`src/rtl/dmem_arbiter.sv`:
```
// Two-port arbiter/sequencer for the 256-byte data memory.
// Serves one latched request at a time, holds the strobes for ACC_CYC cycles, then acks.
module dmem_arbiter #(
  parameter int ACC_CYC   = 2,
  parameter int MEM_BYTES = 256
) (
  input  logic        clk,
  input  logic        rst_n,
  input  logic        m0_req,
  input  logic        m0_we,
  input  logic        m0_word,
  input  logic [15:0] m0_addr,
  input  logic [15:0] m0_wdata,
  output logic        m0_ack,
  output logic [15:0] m0_rdata,
  output logic        m0_err,
  input  logic        m1_req,
  input  logic        m1_we,
  input  logic        m1_word,
  input  logic [15:0] m1_addr,
  input  logic [15:0] m1_wdata,
  output logic        m1_ack,
  output logic [15:0] m1_rdata,
  output logic        m1_err,
  output logic        gnt_id,
  output logic        busy,
  output logic [15:0] mem_addr,
  output logic        mem_word_en,
  output logic        mem_ld_en,
  output logic        mem_write,
  output logic        mem_read,
  output logic [15:0] mem_wdata,
  input  logic [15:0] mem_rdata
);

  // state  | meaning
  // IDLE   | waiting for a request; arbitrates and latches the winner
  // ACCESS | memory strobes held, counter running down to capture
  // DONE   | one-cycle ack (with err) to the granted port
  typedef enum logic [1:0] {IDLE, ACCESS, DONE} state_t;

  localparam logic [16:0] MEM_LIM  = 17'(MEM_BYTES);
  localparam logic [3:0]  CNT_INIT = 4'(ACC_CYC - 1);

  state_t      state_q, state_d;
  logic [3:0]  cnt_q, cnt_d;
  logic        we_q, word_q, err_q, gnt_q, last_q;
  logic [15:0] addr_q, wdata_q, rdata0_q, rdata1_q;

  logic        sel, sel_we, sel_word, range_err, latch, capture;
  logic [15:0] sel_addr, sel_wdata;

  // Round-robin on a tie: the port not granted last wins.
  assign sel       = (m0_req && m1_req) ? ~last_q : m1_req;
  assign sel_we    = sel ? m1_we    : m0_we;
  assign sel_word  = sel ? m1_word  : m0_word;
  assign sel_addr  = sel ? m1_addr  : m0_addr;
  assign sel_wdata = sel ? m1_wdata : m0_wdata;
  assign range_err = ({1'b0, sel_addr} >= MEM_LIM) ||
                     (sel_word && ({1'b0, sel_addr} == (MEM_LIM - 17'd1)));

  always_ff @(posedge clk or negedge rst_n) begin
    if (!rst_n) begin
      state_q <= IDLE;
      cnt_q   <= '0;
    end else begin
      state_q <= state_d;
      cnt_q   <= cnt_d;
    end
  end

  always_comb begin
    state_d = state_q;
    cnt_d   = cnt_q;
    latch   = 1'b0;
    capture = 1'b0;
    case (state_q)
      IDLE: begin
        if (m0_req || m1_req) begin
          latch   = 1'b1;
          cnt_d   = CNT_INIT;
          state_d = range_err ? DONE : ACCESS;
        end
      end
      ACCESS: begin
        if (cnt_q == 4'd0) begin
          capture = 1'b1;
          state_d = DONE;
        end else begin
          cnt_d = cnt_q - 4'd1;
        end
      end
      DONE:    state_d = IDLE;
      default: state_d = IDLE;
    endcase
  end

  always_ff @(posedge clk or negedge rst_n) begin
    if (!rst_n) begin
      we_q     <= 1'b0;
      word_q   <= 1'b0;
      err_q    <= 1'b0;
      gnt_q    <= 1'b0;
      last_q   <= 1'b1;
      addr_q   <= '0;
      wdata_q  <= '0;
      rdata0_q <= '0;
      rdata1_q <= '0;
    end else begin
      if (latch) begin
        we_q    <= sel_we;
        word_q  <= sel_word;
        addr_q  <= sel_addr;
        wdata_q <= sel_wdata;
        gnt_q   <= sel;
        last_q  <= sel;
        err_q   <= range_err;
        // A rejected access returns zero data rather than stale data.
        if (range_err) begin
          if (sel) rdata1_q <= '0;
          else     rdata0_q <= '0;
        end
      end
      if (capture) begin
        if (gnt_q) rdata1_q <= mem_rdata;
        else       rdata0_q <= mem_rdata;
      end
    end
  end

  logic acc, done;
  assign acc  = (state_q == ACCESS);
  assign done = (state_q == DONE);

  assign mem_addr    = addr_q;
  assign mem_write   = acc &  we_q;
  assign mem_read    = acc & ~we_q;
  assign mem_word_en = acc &  we_q & word_q;
  assign mem_ld_en   = acc & ~we_q & word_q;
  // Byte stores replicate the byte so either memory lane receives it.
  assign mem_wdata   = !mem_write ? 16'h0000 :
                       (word_q ? wdata_q : {wdata_q[7:0], wdata_q[7:0]});

  assign m0_ack   = done & ~gnt_q;
  assign m1_ack   = done &  gnt_q;
  assign m0_err   = m0_ack & err_q;
  assign m1_err   = m1_ack & err_q;
  assign m0_rdata = rdata0_q;
  assign m1_rdata = rdata1_q;
  assign gnt_id   = gnt_q;
  assign busy     = acc | done;

endmodule

```
`config.mk`:
```
export PLATFORM = ihp-sg13g2
export DESIGN_NAME = dmem_arbiter
export DESIGN_NICKNAME = d
export VERILOG_FILES = /design/src/rtl/dmem_arbiter.sv
export SDC_FILE = /design/constraint.sdc
export NUM_CORES = 1
export LEC_CHECK = 0
export ABC_AREA = 0
export BUFFER_PORTS_ARGS = -buffer_cell sg13g2_buf_2
export CAP_MARGIN = 20
export CELL_PAD_IN_SITES_DETAIL_PLACEMENT = 0
export CELL_PAD_IN_SITES_GLOBAL_PLACEMENT = 1
export CORE_ASPECT_RATIO = 1.5
export CORE_MARGIN = 20
export CORE_UTILIZATION = 38
export CTS_CLUSTER_DIAMETER = 150
export DETAILED_ROUTE_END_ITERATION = 12
export GPL_TIMING_DRIVEN = 0
export PLACE_DENSITY_LB_ADDON = 0.3
export SKIP_LAST_GASP = 1
export SLEW_MARGIN = 20
export SYNTH_ARGS = -nofsm -noshare
export SYNTH_HDL_FRONTEND = slang
export SYNTH_SLANG_ARGS = --single-unit
```
`constraint.sdc`:
```
create_clock -name clk -period 1.5 [get_ports clk]
set_clock_uncertainty 0.2 [all_clocks]
set_input_delay 0.225 -clock clk [delete_from_list [all_inputs] [get_ports clk]]
set_output_delay 0.225 -clock clk [all_outputs]
set_load 0.1 [all_outputs]
```
**Word level (Yosys, flattened, before mapping)**

Index checks and enable logic that the tools add are counted.

- Add/sub/neg operators: 1
- $lt $le $gt $ge: 1
- Equal/unequal tests: 6
- Multiplexer cells: 28
- Bitwise operators: 12
- Reduce and logical (&&, ||, !) cells: 9

Operators with widths:

| operator | number |
|---|---|
| 16-bit two-way mux | 14 |
| 16-bit by 8-bit equality test with 1-bit output, second input constant | 1 |
| 16-bit by 9-bit greater-or-equal comparator with 1-bit output, second input constant | 1 |
| 1-bit AND | 8 |
| 4-bit two-way mux | 2 |
| 4-bit case mux with 2 select lines | 1 |
| 1-bit two-way mux | 7 |
| 2-bit two-way mux | 3 |
| 4-bit logical NOT | 1 |
| 2-bit inequality test, second input constant | 2 |
| 2-bit case mux with 2 select lines | 1 |
| 4-bit by 1-bit subtractor with 4-bit output, second input constant | 1 |
| 1-bit inverter | 3 |
| 3-bit AND reduction | 1 |
| 2-bit by 1-bit equality test with 1-bit output, second input constant | 1 |
| 2-bit equality test, second input constant | 1 |
| 1-bit logical AND | 2 |
| 2-bit logical NOT | 1 |
| 1-bit logical OR | 2 |
| 2-bit by 1-bit inequality test with 1-bit output, second input constant | 1 |
| 2-bit AND reduction | 1 |
| 2-bit nonzero test | 1 |
| 1-bit bitwise OR | 1 |

- Register bits after elaboration: 75
- Input bits: 88
- Output and inout bits: 74
- Word-level logic and storage cells: 68

**Logic depth before layout (Yosys ltp)**

Gate-level depths: netlist of the first run.

- Word-level depth: 10
- Gate-level depth with buffers: 7
- Mapped depth without buffers: 5

**Worst setup path before layout of the first run**

OpenSTA, ideal clock, no wires.

- Kind: register to output
- Start: register state_q[1]
- End: output mem_ld_en
- Arrival time: 1.459 ns
- Required time: 1.075 ns
- Path slack: -0.384 ns
- Cell stages (with the launch flop): 4
- Buffers on the path: 0
- Cell sequence: dfrbpq_1 > nand2b_1 > nor2_1 > and2_1

- Cells in the longest elaborated chain, start to end: 3

Ends and longest elaborated chain:

| what | RTL line | RTL |
|---|---|---|
| start: declaration | 45 | `state_t state_q, state_d;` |
| start signal: assignment | 67 | `state_q <= state_d;` |
| 2-bit by 1-bit equality test with 1-bit output | 132 | `assign acc = (state_q == ACCESS);` |
| 1-bit AND | -- |  |
| net mem_read | 31 | `output logic mem_read,` |
| 1-bit AND | 139 | `assign mem_ld_en = acc & ~we_q & word_q;` |
| end: declaration | 29 | `output logic mem_ld_en,` |

The timed path passes the listed nets, and every way through them passes these cells.

**Worst setup path in the final report of the first run**

- Start: register state_q[0]
- End: output mem_wdata[3]

- Cells in the longest elaborated chain, start to end: 3

Ends and longest elaborated chain:

| what | RTL line | RTL |
|---|---|---|
| 2-bit by 1-bit equality test with 1-bit output | 132 |  |
| 1-bit AND | 136 | `assign mem_write = acc & we_q;` |
| 16-bit two-way mux | 141 | `assign mem_wdata = !mem_write ? 16'h0000 :` |
| end: declaration | 32 | `output logic [15:0] mem_wdata,` |

No other way between the ends.

==> summary.md, run 1 <==
| Metric | Value |
|---|---|
| Die width | 148 um |
| Seq pwr share | 46.2% |
| CTS buffer count | 17 |
| Worst setup path endpoint | mem_wdata[3] |
| Critical Path Most Common Cell | buf_16 |
| CTS Sinks | 75 |
| GRT Total Usage | 9.02% |
| Worst min path class | in2reg |
| CP startpoint kind | flip-flop |
| RSZ-0062 raised after global routing | true |
| Die Footprint | 0.0299 mm^2 |
| Total gr overflow | 0 |
| Layout Nets | 765 |
| IO Port Bufs | 161 |
| Final Util | 64.4% |
| Netlist cell types | 30 |
| Setup Crit Path Kind | reg2out |
| #FFs+latches synth | 75 |
| Metal3 usage | 13.3% |
| Clk buf depth | 2 |
| Fill cell count | 832 |
| Ports | 162 |
| DP Worst Slack | -328 ps |
| Ys Warns | 1 |
| Switch share | 23.6% |
| Max-Cap Viols | 0 |
| # setup viols final | 10 |
| Clock power frac | 33.7% |
| Slew @ Worst Pin | 260 ps |
| Final ANT Viol Nets | 0 |
| Period minus WS final | 1530 ps |
| Worst-Skew Late Latency | 290 ps |
| Crit path depth | 7 |
| GR Util Metal4 | 0.835% |
| Worst EP required | 1070 ps |
| Metal2 usage | 23.1% |
| Commonest non-fill, non-tap cell in the layout | buf_2 |
| Slew HR | 89.6% |
| R2R depth | 8 |
| Leak | 0.494 uW |
| Slowest cell on crit path | dfrbpq_2 |
| Syn_nets | 465 |
| Max-fanout violation count | 1 |
| Detailed-route via count | 3839 |
| Main synth FF type | dfrbpq_1 |
| Starting Density | 38.9% |
| Share of cells above drive strength 1 | 37.9% |
| Die height | 202 um |
| Final period util | 102% |
| Initial DRC Count | 251 |
| Core area | 0.0171 mm^2 |
| Most frequent cells in the layout | buf_2 (149), nand2_1 (102), dfrbpq_1 (72), dlygate4sd3_1 (55), buf_1 (50) |
| Internal reg-to-reg setup slack | 90 ps |
| GP Congestion | 0.600 |
| CP endpoint kind | primary output |
| NetSw | 1590 uW |
| Mean Syn Cell Area | 17.6 um^2 |
| Status | complete, but fails checks |
| Pins Over Slew Limit | 0 |
| CP peak stage delay | 190 ps |
| Final setup margin | -30.6 ps |
| Area Overhead vs Synth | 65.3% |
| CTS tree | built |
| Final HPWL DP | 14.8 mm |
| Worst reg2reg endpoint | mem_addr[14]$_DFFE_PN0P_ |
| First-pass GRT wire length | 29.1 mm |
| Arr. time, crit path | 1110 ps |
| Post-Route WL | 19.9 mm |
| Initial antenna violation count | 0 |
| Mapped cell area | 0.00665 mm^2 |
| Row cnt | 42 |
| Via density | 5.65 |
| DRT Pass-1 Iters | 4 |
| Max Clk Rate | 653 MHz |
| Int Power | 5140 uW |
| CP delay by family, top | simple AND/OR/NAND/NOR gates |
| Synthesized instance count | 377 |
| Root buffer cell | buf_8 |
| Antenna cells | 0 |
| Combinational Power Share | 20.2% |
| Buf/Inv on CP | 4 |
| H-tree Lvls | 4 |
| Most Crowded Layer GR | Metal2 |
| Failing checks | max-fanout violations, negative setup slack |
| Setup TNS | -216 ps |
| Cell Chain, Critical Path | nor2b_2, nand2_2, buf_8, inv_8, buf_16, and2_2, buf_16 |
| Worst r2r src | last_q$_DFFE_PN1P_ |
| # Taps | 0 |
| Final hold viol count | 0 |
| Highest ir drop seen on vdd | 7260 uV |
| Vias in the first global route | 3983 |
| Crit-path max FO | 8 |
| Cell Pwr Density | 613 mW/mm^2 |
| CP startpoint | state_q[0]$_DFFE_PN0P_ |
| WL per Instance | 29.3 um |
| Worst-path clk slew | 30 ps |
| Seq/Total Area, Yosys | 55.3% |
| Largest net degree at the start of global routing | 17 |
| DRC viols | 0 |
repair_timing:
action / 4_1_cts / 5_1_grt
hold buffers: 50 / 5
setup buffers: 24 / 10
pin swaps: 6 / 7
hold endpoints to repair: 49 / 3
resized for setup: 82 / 35
setup endpoints to repair: 58 / 70
gates cloned: 0 / 0
cells in the mapped netlist, types with 3 or more instances:
library cell,instances,area share (%)
a21o_1,3,0.57
a21oi_1,41,5.6
a22oi_1,19,3.1
and2_1,14,1.9
buf_1,10,1.1
buf_2,5,0.68
buf_8,3,1.1
dfrbpq_1,75,55
inv_1,3,0.25
mux2_1,34,9.3
nand2_1,103,11
nand2b_1,3,0.41
nor2_1,15,1.6
nor2b_1,11,1.5
nor2b_2,4,0.76
nor3_1,5,0.68
nor4_1,4,0.66
o21ai_1,4,0.55
or2_2,3,0.49
flip-flops by register name, indices dropped and copies added, names as in the netlist:
name,cells
cnt_q,4
err_q,1
gnt_id,1
last_q,1
m0_rdata,16
m1_rdata,16
mem_addr,16
state_q,2
wdata_q,16
we_q,1
word_q,1
worst reg2reg max path: stages, from the launching register on:
cell and delay, ps:
dfrbpq_1 190, nand2b_1 80, and2_2 120, buf_2 100
buf_8 90, buf_2 100, buf_4 140, mux2_1 170
mux2_1 110
area by class of cell:
cell class	count	area, um^2	share of cell area (%)
Sequential cell	75	3680	33.5
Timing Repair Buffer	283	3450	31.4
Clock inverter	5	27.2	0.248
Inverter	4	34.5	0.314
Buffer	18	225	2.05
Multi-Input combinational cell	278	2830	25.7
Clock buffer	17	749	6.82
worst min-delay path by stage:
stage               cells after the start                 start  slack (ps)                        to
finish                                  3            m1_addr[1]          20   mem_addr[1]$_DFFE_PN0P_
global route                            3           m1_addr[14]           3  mem_addr[14]$_DFFE_PN0P_
CTS                                     3            m1_addr[6]           3   mem_addr[6]$_DFFE_PN0P_
detailed placement                      2  cnt_q[3]$_DFFE_PN0P_          80      cnt_q[3]$_DFFE_PN0P_
global placement                        2  cnt_q[3]$_DFFE_PN0P_          80      cnt_q[3]$_DFFE_PN0P_
floorplan                               2  cnt_q[3]$_DFFE_PN0P_          60      cnt_q[3]$_DFFE_PN0P_
routing by layer:
layer   part of all wire, %  wire length [um]
Metal2                   53             10500
Metal3                   42              8300
Metal4                  5.8              1160
Metal5                    0                 0
through the flow:
step	cell area [um^2]	hold slack [ps]	instances	power, uW
after detailed placement	8390	78.4	572	4280
after global routing	11000	2.54	680	6940
final	11000	21.9	680	6730
after floorplan	6680	62.8	377	3920
after global placement	8140	76.6	538	4230
after CTS	10700	2.55	667	6690
power by group through the flow:
stage                     registers, uW  clock network (uW)  logic [uW]
after floorplan                    3480                   0         437
after global placement             3120                   0        1110
after detailed placement           3110                   0        1170
after CTS                          3100                2300        1290
after global routing               3130                2380        1430
final                              3110                2270        1360
cells by family after synthesis:
kind of cell           Yosys count  synth area share (%)
AO/OA/AOI/OAI                   67                  9.82
buffers and inverters           24                  3.63
flip-flops                      75                  55.3
multiplexers                    34                  9.28
AND/OR/NAND/NOR                177                  22.0
Note: power is estimated with default switching activity, not from simulation.
==> run 2: changes to the inputs <==
SETUP_SLACK_MARGIN = 0.4   (was not set)
==> run 2 against run 1 <==
  * The flow still finishes with violations (max-fanout violations, negative setup slack)
  * Combinational power increased by 42%
  * Clock power increased by 5%
  * Power increased by 11%
  * Non-clock buffer count increased by 36
  * Fmax decreased by 5.1%
  * Wire length increased by 14%
  * Die area unchanged
  * Hold slack got worse by 3.0 ps
  * Critical path depth increased by 2
  * Critical endpoint unchanged
==> summary.md, run 2 (same netlist as run 1, synthesis figures left out) <==
| Metric | Value |
|---|---|
| Share of cells above drive strength 1 | 53.0% (+15 points) |
| Die width | 148 um (unchanged) |
| Worst min path class | in2reg |
| Pins Over Slew Limit | 0 (unchanged) |
| CTS Sinks | 75 (unchanged) |
| Die height | 202 um (unchanged) |
| Core area | 0.0171 mm^2 (unchanged) |
| Crit-path max FO | 8 (unchanged) |
| Cell Pwr Density | 548 mW/mm^2 (-10%) |
| Initial antenna violation count | 0 (unchanged) |
| Root buffer cell | buf_8 |
| Ports | 162 (unchanged) |
| First-pass GRT wire length | 31.7 mm (+8.9%) |
| Arr. time, crit path | 1190 ps (+80 ps) |
| Row cnt | 42 (unchanged) |
| Cell Chain, Critical Path | nor2b_1, buf_2, buf_8, nand2_2, buf_8, inv_8, buf_16, and2_2, buf_8 |
| Antenna cells | 0 (unchanged) |
| Worst-Skew Late Latency | 300 ps (about the same) |
| Commonest non-fill, non-tap cell in the layout | buf_8 |
| Final HPWL DP | 14.5 mm (-1.9%) |
| Via density | 5.75 (+1.8%) |
| Status | complete, but fails checks |
| Layout Nets | 801 (+4.7%) |
| Detailed-route via count | 4172 (+8.7%) |
| CP peak stage delay | 180 ps (about the same) |
| Clock power frac | 32.0% (-1.7 points) |
| Starting Density | 38.9% (unchanged) |
| Leak | 0.430 uW (-13%) |
| Final Util | 79.6% (+15 points) |
| Final hold viol count | 0 (unchanged) |
| H-tree Lvls | 4 (unchanged) |
| Int Power | 5700 uW (+11%) |
| NetSw | 1760 uW (+11%) |
| Vias in the first global route | 4252 (+6.8%) |
| Seq pwr share | 42.1% (-4.1 points) |
| Total gr overflow | 0 (unchanged) |
| GRT Total Usage | 9.76% (+0.74 points) |
| Initial DRC Count | 277 (+10%) |
| Critical Path Most Common Cell | buf_8 |
| Worst EP required | 1070 ps (about the same) |
| RSZ-0062 raised after global routing | true |
| WL per Instance | 31.4 um (+7.0%) |
| Slowest cell on crit path | dfrbpq_2 |
| DRC viols | 0 (unchanged) |
| Final setup margin | -113 ps (-82.3 ps) |
| Largest net degree at the start of global routing | 17 (unchanged) |
| # setup viols final | 78 (+68) |
| Failing checks | max-fanout violations, negative setup slack |
| Final instance area | 0.0136 mm^2 (+24%) |
| Switch share | 23.6% (-0.026 points) |
| IO Port Bufs | 161 (unchanged) |
| Max-Cap Viols | 0 (unchanged) |
| Clk buf depth | 2 (unchanged) |
| Slew @ Worst Pin | 265 ps (+4.58 ps) |
| Combinational Power Share | 25.8% (+5.6 points) |
| Max Clk Rate | 620 MHz (-5.1%) |
| Max-fanout violation count | 1 (unchanged) |
| Area Overhead vs Synth | 105% |
| Final period util | 108% (+5.5 points) |
| CP startpoint kind | flip-flop |
| Placed cell area | 0.00872 mm^2 (+3.9%) |
| Setup Crit Path Kind | reg2out |
| GP Congestion | 0.581 (-3.3%) |
| DRT Pass-1 Iters | 4 (unchanged) |
| Slew HR | 89.4% (-0.18 points) |
| Post-Route WL | 22.8 mm (+14%) |
| CTS buffer count | 17 (unchanged) |
| Most frequent cells in the layout | buf_8 (111), buf_2 (108), nand2_1 (72), dfrbpq_1 (57), dlygate4sd3_1 (56) |
| # Taps | 0 (unchanged) |
| Worst-path clk slew | 30 ps (about the same) |
| Die Footprint | 0.0299 mm^2 (unchanged) |
| Final ANT Viol Nets | 0 (unchanged) |
| CP endpoint kind | primary output |
| Highest ir drop seen on vdd | 8820 uV (+21%) |
| CTS tree | built |
| Period minus WS final | 1610 ps (+82.3 ps) |
| Fill cell count | 561 (-33%) |
==> run 2: metrics by stage <==
| step | hold WS [ps] | instances | TNS (ps) | setup slack (ps) | total power [uW] |
|---|---|---|---|---|---|
| finish | 19.0 | 726 | -2890 | -113 | 7460 |
| global route | 8.13 | 726 | -7810 | -170 | 7670 |
| CTS | 0.103 | 714 | -1800 | -112 | 7220 |
| detailed placement | 80.8 | 573 | -11870 | -354 | 4320 |
| global placement | 77.0 | 538 | -8740 | -117 | 4280 |
| floorplan | 62.8 | 377 | 0 | 49.9 | 3960 |
==> run 2: what timing repair did <==
| action | in CTS | in global routing |
|---|---|---|
| pin swaps | 22 | 28 |
| setup buffers | 53 | 12 |
| endpoints found under the hold margin | 55 | 0 |
| endpoints found under the setup margin | 146 | 135 |
| gates resized for setup | 243 | 109 |
| hold buffers | 56 | 0 |
==> run 2: power by group through the flow <==
stage                     Combinational, uW  Clock, uW  Sequential, uW
final                                  1930       2390            3140
after global routing                   2000       2500            3160
after CTS                              1700       2400            3120
after detailed placement               1210          0            3120
after global placement                 1160          0            3120
after floorplan                         476          0            3480
==> run 2: layout make-up <==
class / count / area, um^2 / area share, %
Timing Repair Buffer: 317 / 5350 / 39.3
Buffer: 20 / 573 / 4.22
Inverter: 4 / 34.5 / 0.254
Sequential cell: 75 / 3710 / 27.3
Clock buffer: 27 / 822 / 6.05
Clock inverter: 5 / 27.2 / 0.200
Multi-Input combinational cell: 278 / 3080 / 22.7
==> run 2: metal layers <==
layer / track usage (%) / share of wire, % / routed length [um] / vias to the layer above
Metal5: 0 / 0.066 / 15 / -
Metal3: 13.6 / 38 / 8580 / 162
Metal2: 26.6 / 57 / 13000 / 1978
Metal4: 0.334 / 5.3 / 1210 / 3
Metal1: - / - / - / 2029
==> run 2: critical path, delay by kind of cell (launching register included) <==
| kind | cells | cell delay, ps |
|---|---|---|
| buf+inv | 6 | 460 |
| flops | 1 | 180 |
| simple gates | 3 | 250 |
==> run 2: final timing paths <==
check                                        from  slack, ps                        to  cells after the start
max in group asynchronous                   rst_n        430     m0_rdata[1]$_DFF_PN0_                      4
hold reg to reg             m0_rdata[5]$_DFF_PN0_        120     m0_rdata[5]$_DFF_PN0_                      2
min in group asynchronous                   rst_n        210   mem_addr[9]$_DFFE_PN0P_                      3
setup / recovery           state_q[0]$_DFFE_PN0P_       -110              mem_wdata[3]                      9
hold / removal                        m1_addr[12]         20  mem_addr[12]$_DFFE_PN0P_                      3
setup reg to reg           state_q[0]$_DFFE_PN0P_        -50  mem_addr[14]$_DFFE_PN0P_                     12
